## src/rtl/decomp_mul_seq_if.sv

```systemverilog
// rtl/decomp_mul_seq_if.sv - operand/result handshake and shared-multiplier bundle
interface decomp_mul_seq_if #(
    parameter int WIDTH = 4
);
    logic                   in_valid;
    logic                   in_ready;
    logic [2*WIDTH-1:0]     in_a;
    logic [2*WIDTH-1:0]     in_b;
    logic                   out_valid;
    logic                   out_ready;
    logic [4*WIDTH-1:0]     out_r;
    logic                   busy;
    logic [WIDTH-1:0]       mul_a;
    logic [WIDTH-1:0]       mul_b;
    logic [2*WIDTH-1:0]     mul_r;

    // Producer/consumer side, which also hosts the W x W multiplier
    modport master (
        output in_valid, in_a, in_b, out_ready, mul_r,
        input  in_ready, out_valid, out_r, busy, mul_a, mul_b
    );

    // Controller side
    modport slave (
        input  in_valid, in_a, in_b, out_ready, mul_r,
        output in_ready, out_valid, out_r, busy, mul_a, mul_b
    );
endinterface

```

## src/rtl/decomp_mul_seq.sv

```systemverilog
// rtl/decomp_mul_seq.sv - 2W x 2W product built from one time-shared W x W multiplier
module decomp_mul_seq #(
    parameter int WIDTH       = 4,
    parameter int SKIP_LL     = 0,
    parameter int ZERO_BYPASS = 1
) (
    input  logic             clk,
    input  logic             rst,
    decomp_mul_seq_if.slave  bus
);
    typedef enum logic [1:0] {IDLE, PASS, DONE} state_t;

    state_t                 state;
    state_t                 state_next;

    logic [WIDTH-1:0]       a_h;
    logic [WIDTH-1:0]       a_l;
    logic [WIDTH-1:0]       b_h;
    logic [WIDTH-1:0]       b_l;
    logic [4*WIDTH-1:0]     acc;
    logic [4*WIDTH-1:0]     out_r_q;
    logic [1:0]             cnt;

    logic                   accept;
    logic                   last_pass;
    logic                   zero_hit;
    logic                   in_ready_c;
    logic                   out_valid_c;
    logic                   busy_c;
    logic [WIDTH-1:0]       mul_a_c;
    logic [WIDTH-1:0]       mul_b_c;
    logic [4*WIDTH-1:0]     prod_ext;
    logic [4*WIDTH-1:0]     term;

    // A zero operand short-circuits every pass when bypass is enabled
    assign zero_hit = (ZERO_BYPASS != 0) &&
                      ((bus.in_a == '0) || (bus.in_b == '0));

    // State register
    always_ff @(posedge clk) begin
        if (rst) begin
            state <= IDLE;
        end else begin
            state <= state_next;
        end
    end

    // Next state, handshake outputs and per-pass operand selection
    always_comb begin
        state_next  = state;
        in_ready_c  = 1'b0;
        out_valid_c = 1'b0;
        busy_c      = 1'b1;
        mul_a_c     = '0;
        mul_b_c     = '0;
        accept      = 1'b0;
        last_pass   = 1'b0;
        case (state)
            IDLE: begin
                in_ready_c = 1'b1;
                busy_c     = 1'b0;
                if (bus.in_valid) begin
                    accept     = 1'b1;
                    state_next = zero_hit ? DONE : PASS;
                end
            end
            PASS: begin
                case (cnt)
                    2'd0: begin mul_a_c = a_l; mul_b_c = b_l; end
                    2'd1: begin mul_a_c = a_l; mul_b_c = b_h; end
                    2'd2: begin mul_a_c = a_h; mul_b_c = b_l; end
                    default: begin mul_a_c = a_h; mul_b_c = b_h; end
                endcase
                if (cnt == 2'd3) begin
                    last_pass  = 1'b1;
                    state_next = DONE;
                end
            end
            DONE: begin
                out_valid_c = 1'b1;
                if (bus.out_ready) begin
                    state_next = IDLE;
                end
            end
            default: begin
                state_next = IDLE;
            end
        endcase
    end

    // Align the current partial product: LL at 0, cross terms at W, HH at 2W
    always_comb begin
        prod_ext = {{(2*WIDTH){1'b0}}, bus.mul_r};
        case (cnt)
            2'd0:    term = prod_ext;
            2'd3:    term = prod_ext << (2*WIDTH);
            default: term = prod_ext << WIDTH;
        endcase
    end

    // Operand capture, accumulation and result register
    always_ff @(posedge clk) begin
        if (rst) begin
            a_h     <= '0;
            a_l     <= '0;
            b_h     <= '0;
            b_l     <= '0;
            acc     <= '0;
            cnt     <= 2'd0;
            out_r_q <= '0;
        end else if (accept) begin
            a_h <= bus.in_a[2*WIDTH-1:WIDTH];
            a_l <= bus.in_a[WIDTH-1:0];
            b_h <= bus.in_b[2*WIDTH-1:WIDTH];
            b_l <= bus.in_b[WIDTH-1:0];
            acc <= '0;
            cnt <= (SKIP_LL != 0) ? 2'd1 : 2'd0;
            if (zero_hit) begin
                out_r_q <= '0;
            end
        end else if (state == PASS) begin
            acc <= acc + term;
            cnt <= cnt + 2'd1;
            if (last_pass) begin
                out_r_q <= acc + term;
            end
        end
    end

    assign bus.in_ready  = in_ready_c;
    assign bus.out_valid = out_valid_c;
    assign bus.busy      = busy_c;
    assign bus.mul_a     = mul_a_c;
    assign bus.mul_b     = mul_b_c;
    assign bus.out_r     = out_r_q;
endmodule

```

## src/flat_wrapper.sv

```systemverilog
// flat-port wrapper written by rule: the top's interface ports become plain ports
module decomp_mul_seq_flat 
#(
    parameter int WIDTH       = 4,
    parameter int SKIP_LL     = 0,
    parameter int ZERO_BYPASS = 1
)
  (clk, rst, bus_in_valid, bus_in_a, bus_in_b, bus_out_ready, bus_mul_r, bus_in_ready, bus_out_valid, bus_out_r, bus_busy, bus_mul_a, bus_mul_b);
  decomp_mul_seq_if #(.WIDTH(WIDTH)) bus_i ();
  input  logic clk;
  input  logic rst;
  input wire logic [$bits(bus_i.in_valid)-1:0] bus_in_valid;
  input wire logic [$bits(bus_i.in_a)-1:0] bus_in_a;
  input wire logic [$bits(bus_i.in_b)-1:0] bus_in_b;
  input wire logic [$bits(bus_i.out_ready)-1:0] bus_out_ready;
  input wire logic [$bits(bus_i.mul_r)-1:0] bus_mul_r;
  output wire logic [$bits(bus_i.in_ready)-1:0] bus_in_ready;
  output wire logic [$bits(bus_i.out_valid)-1:0] bus_out_valid;
  output wire logic [$bits(bus_i.out_r)-1:0] bus_out_r;
  output wire logic [$bits(bus_i.busy)-1:0] bus_busy;
  output wire logic [$bits(bus_i.mul_a)-1:0] bus_mul_a;
  output wire logic [$bits(bus_i.mul_b)-1:0] bus_mul_b;
  assign bus_i.in_valid = bus_in_valid;
  assign bus_i.in_a = bus_in_a;
  assign bus_i.in_b = bus_in_b;
  assign bus_i.out_ready = bus_out_ready;
  assign bus_i.mul_r = bus_mul_r;
  assign bus_in_ready = bus_i.in_ready;
  assign bus_out_valid = bus_i.out_valid;
  assign bus_out_r = bus_i.out_r;
  assign bus_busy = bus_i.busy;
  assign bus_mul_a = bus_i.mul_a;
  assign bus_mul_b = bus_i.mul_b;
  decomp_mul_seq #(.WIDTH(WIDTH), .SKIP_LL(SKIP_LL), .ZERO_BYPASS(ZERO_BYPASS)) u_core (.clk(clk), .rst(rst), .bus(bus_i));
endmodule
```

## config.mk

```make
export PLATFORM = ihp-sg13g2
export DESIGN_NAME = decomp_mul_seq_flat
export DESIGN_NICKNAME = d
export VERILOG_FILES = /design/src/rtl/decomp_mul_seq_if.sv /design/src/rtl/decomp_mul_seq.sv /design/src/flat_wrapper.sv
export SDC_FILE = /design/constraint.sdc
export NUM_CORES = 1
export LEC_CHECK = 0
export BUFFER_PORTS_ARGS = -buffer_cell sg13g2_buf_1
export CAP_MARGIN = 10
export CORE_MARGIN = 20
export CORE_UTILIZATION = 35
export DETAILED_ROUTE_END_ITERATION = 8
export PLACE_DENSITY_LB_ADDON = 0.08
export REMOVE_ABC_BUFFERS = 1
export SETUP_SLACK_MARGIN = 0.4
export SLEW_MARGIN = 10
export SYNTH_ARGS = -nofsm -noshare
export SYNTH_HDL_FRONTEND = slang
export SYNTH_SLANG_ARGS = --single-unit
```

## constraint.sdc

```tcl
create_clock -name clk -period 3.9 [get_ports clk]
set_clock_uncertainty 0.05 [all_clocks]
set_input_delay 0.78 -clock clk [delete_from_list [all_inputs] [get_ports clk]]
set_output_delay 0.78 -clock clk [all_outputs]
set_load 0.02 [all_outputs]
```

==> impl_metrics.tcl, run 1 <==
set metrics [dict create \
    fin_cells 575 \
    overflow 0 \
    diodes 0 \
    vias 3297 \
    synthCells 471 \
    fin_crit_sh 0.665 \
    p_leak_nw 676 \
    clock_sinks 52 \
    drt.antenna.violating_nets 0 \
    final_common_cell "nand2_1" \
    crit_path_cell_trace "buf_1, mux2_2, a221oi_1, nor2_1, o21ai_1, a22oi_1, o21ai_1, a21oi_2, o21ai_1, nand4_1, nand4_1" \
    cts_setup_buffers 0 \
    hold_path_startpoint "u_core.bus.out_r[13]" \
    power_density_nw_per_um2 156 \
    wl_per_cell_um 22.9 \
    fmax_ghz 0.386 \
    cts_made_buffers 9 \
    initial_core_util 0.361 \
    wl_metal3_mm 5.89 \
    viasPerCell 5.73 \
    syn_area_um2 6490 \
    hold_slack_ns 0.240 \
    required_ns 3.97 \
    cp-startpoint "bus_mul_r[1]" \
    slew_headroom 0.764 \
    clockRootBuffer "buf_4" \
    drc 0 \
    place_congestion 0.528 \
    crit-reg2reg-launch "u_core.cnt[0]" \
    clk_transition_reported_paths_ns 0.05 \
    postCtsHoldBufs 0 \
    fp-row-count 35 \
    areaGrowthSynthToFinish_pct 11.4 \
    synth_warnings 1 \
    slew_violations 0 \
    critPathKind "input port to flip-flop" \
    placed_cells 562 \
    crit_top_cell "o21ai_1" \
    cp-end-kind "flip-flop" \
    grtUsageTotal 0.0592 \
    grt_max_degree 9 \
    slowest_delay_ns 0.37 \
    die_y_um 176 \
    synth_area_per_cell_um2 13.8 \
    ios 55 \
    h-tree-depth 3 \
    critPathArrivalTime_ns 2.67 \
    nNetsFinal 601 \
    taps 0 \
    drv_fanout 0 \
    synth_cell_types 34 \
    status "finished, final reports clean" \
    rsz0062_at_grt "false" \
    totalWireLength_mm 13.1 \
    p_total_mw 1.12 \
    finish.utilization 0.402 \
    drive_gt1_frac 0.0243 \
    cts_tree "done" \
    worstSkewPairLatency_ns 0.24 \
    worstMarginPinSlew_ns 0.592 \
    synth_area_leader_cell "dfrbpq_1" \
    hold_path_class "flip-flop to flip-flop" \
    yosysSeqAreaShare 0.393 \
    vdd_drop_max_v 0.00128 \
    dp_hpwl_mm 10.7 \
    die_area_um2 31000 \
    hold_viol_final 0 \
    io_buffers 54 \
    synth_seq_cells 52 \
    crit_path_top_delay_cell "o21ai_1" \
    grt_pass1_vias 3362 \
    cts_resized 0 \
    post-route-min-period_ns 2.59 \
    drtIter0Drc 77 \
    setup_viol 0 \
    crit_path_max_fanout 8 \
    num-fill-cells 1225 \
    cp-start-kind "input port" \
    antenna_found_initial 0 \
    drtPass1Iterations 4 \
    die_w_um 176 \
    wl_metal4_um 426 \
    final_cell_mix "85 x nand2_1, 80 x buf_1, 52 x dfrbpq_1, 52 x tiehi, 46 x nor2_1" \
    drv_cap 0 \
    synth_top_area_frac 0.393 \
    core_area_um2 18000 \
    tns_ns 0 \
    grt_pass1_wl_mm 21.1 \
    clock_path_buffers 2 \
    metal2_length_mm 6.83 \
    ys_top_cells_by_area "dfrbpq_1 39%, nand2_1 9.5%, a21oi_1 6.0%" \
]
-- cell families after synthesis --
logic type      synth area share
compound gates             0.155
other cells              0.00112
buf+inv                   0.0677
flops                      0.393
simple gates               0.289
mux                       0.0255
xor+xnor                  0.0694
-- synth_stat cells, drive strengths merged --
cell type,instances
a21o,2
a21oi,44
a221oi,5
a22oi,31
and2,13
and3,1
buf,40
dfrbpq,52
inv,14
mux2,9
nand2,85
nand2b,12
nand3,17
nand3b,3
nand4,7
nor2,47
nor2b,12
nor3,8
nor4,8
o21ai,18
or2,6
or3,3
or4,2
tiehi,1
xnor2,23
xor2,8
-- path summary, 6_finish.rpt --
check	cells past startpoint	endpoint	slack, ns
worst min-delay path	2	u_core.bus.out_r[13]	0.24
worst max-delay path	11	u_core.bus.out_r[15]	1.31
worst max register to register	11	u_core.bus.out_r[15]	1.45
worst min register to register	2	u_core.bus.out_r[13]	0.24
-- metal layers --
| metal | vias up | GRT usage | part of all wire |
|---|---|---|---|
| Metal1 | 1789 | - | - |
| Metal2 | 1451 | 0.144 | 0.52 |
| Metal3 | 57 | 0.0980 | 0.45 |
| Metal4 | 0 | 0.000587 | 0.032 |
| Metal5 | - | 0 | 0 |
-- worst max-delay path, delay by kind of cell --
family,cells,cell delay [ns]
and+or+nand+nor,3,0.32
buffers and inverters,1,0.12
muxes,1,0.19
AOI/OAI and AO/OA,6,1.26
-- area by class of cell --
cell class                      count  area (um^2)  area share
Tie cell                           52          377      0.0522
Multi-Input combinational cell    364         3490       0.483
Sequential cell                    52         2550       0.352
Timing Repair Buffer               80          581      0.0803
Clock inverter                      4         21.8     0.00301
Clock buffer                        9          131      0.0181
Inverter                           14         76.2      0.0105
-- where the power goes --
group	internal, mW	total [mW]	switching [mW]
registers	0.746	0.757	0.0114
clock network	0.0883	0.213	0.124
logic	0.0559	0.154	0.0984
total	0.890	1.12	0.234
-- registers in the layout, summed over array words and instances (netlist names) --
register / cells
u_core.a_h: 4
u_core.a_l: 4
u_core.acc: 16
u_core.b_h: 4
u_core.b_l: 4
u_core.bus.out_r: 16
u_core.cnt: 2
u_core.state: 2
-- metrics by stage --
step	setup WS (ns)	instance area [um^2]
floorplan	1.47	6490
global placement	1.09	7070
detailed placement	1.03	7070
CTS	1.30	7230
global route	1.14	7230
finish	1.31	7230
(Power assumes the default switching activity.)
==> run 2, diff against run 1 <==
- clock period: 3.9 -> 2.4 ns (I/O delays scaled with it)
==> impl_metrics.tcl, run 2 (same netlist as run 1, synthesis figures left out) <==
set metrics [dict create \
    status "finished, final reports clean" \
    fin_cells 616 \
    h-tree-depth 3 \
    io_buffers 54 \
    initial_core_util 0.361 \
    worstSkewPairLatency_ns 0.24 \
    diodes 0 \
    fp-row-count 35 \
    timing.rr.end "u_core.acc[13]" \
    slew_headroom 0.847 \
    finish.utilization 0.427 \
    wl_metal3_mm 6.13 \
    grtUsageTotal 0.0641 \
    metal2_length_mm 7.97 \
    place_area_um2 7190 \
    grt_max_degree 9 \
    drt.antenna.violating_nets 0 \
    clock_sinks 52 \
    regArea_um2 2550 \
    critPathKind "input port to flip-flop" \
    wl_per_cell_um 23.8 \
    fmax_ghz 0.481 \
    num-fill-cells 1180 \
    crit-reg2reg-launch "u_core.cnt[0]" \
    drtPass1Iterations 4 \
    p_total_mw 1.86 \
    slew_violations 0 \
    cp-end-kind "flip-flop" \
    viasPerCell 5.67 \
    dp_hpwl_mm 11.4 \
    ios 55 \
    overflow 0 \
    slowest_delay_ns 0.20 \
    drc 0 \
    placed_cells 578 \
    nNetsFinal 642 \
    rr_worst_depth 14 \
    final_cell_mix "108 x buf_1, 84 x nand2_1, 52 x tiehi" \
    vdd_drop_max_v 0.00476 \
    hold_depth 2 \
    core_area_um2 18000 \
    drv_fanout 0 \
    drv_cap 0 \
    vias 3494 \
    required_ns 2.46 \
    cts_tree "done" \
    grt_pass1_vias 3522 \
    cp-start-kind "input port" \
    rrSetupSlack_ns 0.35 \
    taps 0 \
    power_density_nw_per_um2 243 \
    multi_input_area_um2 3580 \
    antenna_found_initial 0 \
    areaGrowthSynthToFinish_pct 18.3 \
    die_w_um 176 \
    setup_viol 0 \
    clockRootBuffer "buf_4" \
    fin_crit_sh 0.866 \
    totalWireLength_mm 14.7 \
    critPathArrivalTime_ns 2.14 \
    hold_path_class "flip-flop to flip-flop" \
    rsz0062_at_grt "true" \
    clock_path_buffers 2 \
    hold_viol_final 0 \
    drive_gt1_frac 0.0731 \
    min_to "u_core.bus.out_r[11]" \
    final_common_cell "buf_1" \
    place_congestion 0.534 \
    postCtsHoldBufs 0 \
    die_area_um2 31000 \
    tns_ns 0 \
    crit_path_top_delay_cell "a221oi_1" \
    cts_made_buffers 9 \
    grt_pass1_wl_mm 22.8 \
    clk_transition_reported_paths_ns 0.05 \
    drtIter0Drc 132 \
    crit_path_max_fanout 5 \
    post-route-min-period_ns 2.08 \
    die_y_um 176 \
    p_leak_nw 660 \
    fin_area_um2 7670 \
    hold_path_startpoint "u_core.bus.out_r[11]" \
    wl_metal4_um 574 \
    worstMarginPinSlew_ns 0.383 \
    crit_path_cell_trace "buf_1, mux2_2, a221oi_1, buf_2, a21oi_2, nor2b_1, a22oi_1, buf_2, buf_1, or2_1, a221oi_1, nor3_2, or3_1, a21oi_2" \
]
-- run 2: cell count changes in the layout (fill, tap and decap cells not counted), sizes merged --
| cell | delta |
|---|---|
| buf | +41 |
-- run 2: layer usage --
| metal | vias up | GRT usage | share of wire |
|---|---|---|---|
| Metal1 | 1877 | - | - |
| Metal2 | 1539 | 0.166 | 0.54 |
| Metal3 | 78 | 0.0979 | 0.42 |
| Metal4 | 0 | 0.00103 | 0.039 |
| Metal5 | - | 0 | 0 |
-- run 2: report_power, final --
group | switching, mW | total, mW | internal, mW
Sequential | 0.0194 | 1.23 | 1.21
Combinational | 0.174 | 0.283 | 0.109
Clock | 0.203 | 0.347 | 0.144
Total | 0.396 | 1.86 | 1.47
-- run 2: area by class of cell --
type,count,share of cell area
multi-input cells,364,0.467
clock inverters,4,0.00284
flip-flops and latches,52,0.332
inverters,14,0.00993
clock buffers,9,0.0170
repair buffers,121,0.122
tie cells,52,0.0492
-- run 2: critical path: cells and delay by family --
| family | cells | cell delay [ns] |
|---|---|---|
| buffers and inverters | 4 | 0.46 |
| AND/OR/NAND/NOR | 4 | 0.45 |
| AO/OA/AOI/OAI | 5 | 0.56 |
| multiplexers | 1 | 0.18 |
-- run 2: stage by stage --
| step | setup slack (ns) | hold WS (ns) |
|---|---|---|
| 2_1_floorplan | 0.226 | 0.221 |
| 3_3_place_gp | 0.0789 | 0.222 |
| 3_5_place_dp | 0.0464 | 0.226 |
| 4_1_cts | 0.403 | 0.242 |
| 5_1_grt | 0.284 | 0.253 |
| 6_report | 0.321 | 0.239 |
-- run 2: repair_timing --
item,in CTS,in global routing
pin swaps,6,26
gates cloned,0,0
endpoints found under the setup margin,15,15
gates resized for setup,11,18
setup buffers,8,17
-- run 2: worst max-delay path by stage --
stage                       start             end  cells after the start
detailed placement   bus_mul_r[1]  u_core.acc[11]                     13
CTS                  bus_mul_r[1]  u_core.acc[13]                     12
floorplan           u_core.cnt[0]  u_core.acc[14]                     10
finish               bus_mul_r[1]  u_core.acc[13]                     14
global route        u_core.cnt[0]  u_core.acc[13]                     14
global placement     bus_mul_r[1]  u_core.acc[11]                     13
==> run 3, diff against run 2 <==
- BUFFER_PORTS_ARGS: -buffer_cell sg13g2_buf_1 -> -buffer_cell sg13g2_buf_2
- CELL_PAD_IN_SITES_DETAIL_PLACEMENT: not set -> 1
- CELL_PAD_IN_SITES_GLOBAL_PLACEMENT: not set -> 2
==> impl_metrics.tcl, run 3 (same netlist as run 1, synthesis figures left out) <==
set metrics [dict create \
    die_w_um 176 \
    totalWireLength_mm 15.6 \
    p_comb_frac 0.156 \
    place_congestion 0.514 \
    fin_area_um2 7730 \
    cp-end-kind "flip-flop" \
    hold_path_class "flip-flop to flip-flop" \
    tns_ns 0 \
    cts_made_buffers 9 \
    wl_per_cell_um 25.5 \
    fmax_ghz 0.491 \
    p_clk_frac 0.190 \
    drv_fanout 0 \
    dp_hpwl_mm 12.2 \
    cp-start-kind "flip-flop" \
    final_cell_mix "84 x nand2_1, 61 x buf_2, 52 x tiehi" \
    fin_crit_sh 0.848 \
    switching_share 0.218 \
    hold_depth 2 \
    antenna_found_initial 0 \
    detailedPlace.worstSlack_ns 0.0109 \
    grtUsageTotal 0.0681 \
    cts_tree "done" \
    critPathKind "flip-flop to flip-flop" \
    nNetsFinal 637 \
    fin_cells 611 \
    viasPerCell 5.73 \
    hold_slack_ns 0.235 \
    drive_gt1_frac 0.157 \
    core_area_um2 18000 \
    clock_path_buffers 2 \
    drv_cap 0 \
    hold_viol_final 0 \
    power_frac_seq 0.654 \
    crit_path_max_fanout 7 \
    placed_cells 575 \
    drt.antenna.violating_nets 0 \
    ios 55 \
    num-fill-cells 1361 \
    worstSkewPairLatency_ns 0.25 \
    p_leak_nw 607 \
    worstMarginPinSlew_ns 0.263 \
    p_sw_uw 411 \
    drtIter0Drc 130 \
    vias 3500 \
    areaGrowthSynthToFinish_pct 19.2 \
    status "finished, final reports clean" \
    io_buffers 54 \
    vdd_drop_max_v 0.00892 \
    drc 0 \
    die_y_um 176 \
    drtPass1Iterations 4 \
    overflow 0 \
    slew_violations 0 \
    grt_max_degree 9 \
    grt_pass1_vias 3658 \
    rr_worst_depth 14 \
    place_area_um2 7280 \
    rsz0062_at_grt "true" \
    die_area_um2 31000 \
    fp-row-count 35 \
    initial_core_util 0.361 \
    critPathArrivalTime_ns 2.11 \
    post-route-min-period_ns 2.04 \
    final_common_cell "nand2_1" \
    clockRootBuffer "buf_4" \
    internal-power_mw 1.47 \
    diodes 0 \
    taps 0 \
    h-tree-depth 3 \
    power_density_nw_per_um2 244 \
    required_ns 2.47 \
    setup_viol 0 \
    setup_slack_ns 0.364 \
    clock_sinks 52 \
    clk_transition_reported_paths_ns 0.05 \
    slew_headroom 0.895 \
    grt_pass1_wl_mm 24.0 \
]
-- run 3: power groups by stage --
stage          Clock [mW]  Sequential (mW)  Combinational [mW]
6_report            0.358             1.23               0.294
5_1_grt             0.405             1.23               0.328
4_1_cts             0.375             1.23               0.287
3_5_place_dp            0             1.25               0.271
3_3_place_gp            0             1.25               0.267
2_1_floorplan           0             1.25               0.162
-- run 3: path summary, 6_finish.rpt --
path                             start                    to  slack, ns
hold reg to reg   u_core.bus.out_r[13]  u_core.bus.out_r[13]       0.23
hold / removal    u_core.bus.out_r[13]  u_core.bus.out_r[13]       0.23
setup reg to reg         u_core.cnt[0]  u_core.bus.out_r[15]       0.36
setup / recovery         u_core.cnt[0]  u_core.bus.out_r[15]       0.36
-- run 3: cell type report --
type                            instances  area, um^2  share of cell area
Multi-Input combinational cell        364        3550               0.459
Timing Repair Buffer                  116        1020               0.132
Sequential cell                        52        2550               0.330
Clock buffer                            9         131              0.0169
Clock inverter                          4        21.8             0.00282
Inverter                               14        78.0              0.0101
Tie cell                               52         377              0.0488
-- run 3: critical path, cell delays in order, from the launching register on --
cell and delay (ns):
dfrbpq_2 0.23, buf_2 0.11, mux2_1 0.19, a22oi_1 0.22, nor2_2 0.09, a21oi_1 0.09, a22oi_1 0.10, buf_1 0.09
o21ai_1 0.10, buf_4 0.15, a21oi_2 0.06, o21ai_1 0.14, buf_2 0.12, nand4_1 0.11, nand4_1 0.07
-- run 3: timing repair --
action	in CTS	in global routing
gates resized for setup	15	11
setup buffers	11	12
hold buffers	0	0
endpoints found under the setup margin	14	13
pin swaps	11	20
gates cloned	0	0
-- run 3: layer usage --
metal,vias up,wire (um),global-route usage
Metal3,45,6940,0.107
Metal4,0,309,0
Metal5,-,0,0
Metal1,1864,-,-
Metal2,1591,8320,0.173
-- run 3: per-stage QoR --
stage                     utilization  total power, mW
final                           0.430             1.88
after floorplan                     -             1.41
after global routing            0.430             1.96
after CTS                       0.423             1.89
after global placement          0.405             1.52
after detailed placement        0.405             1.52
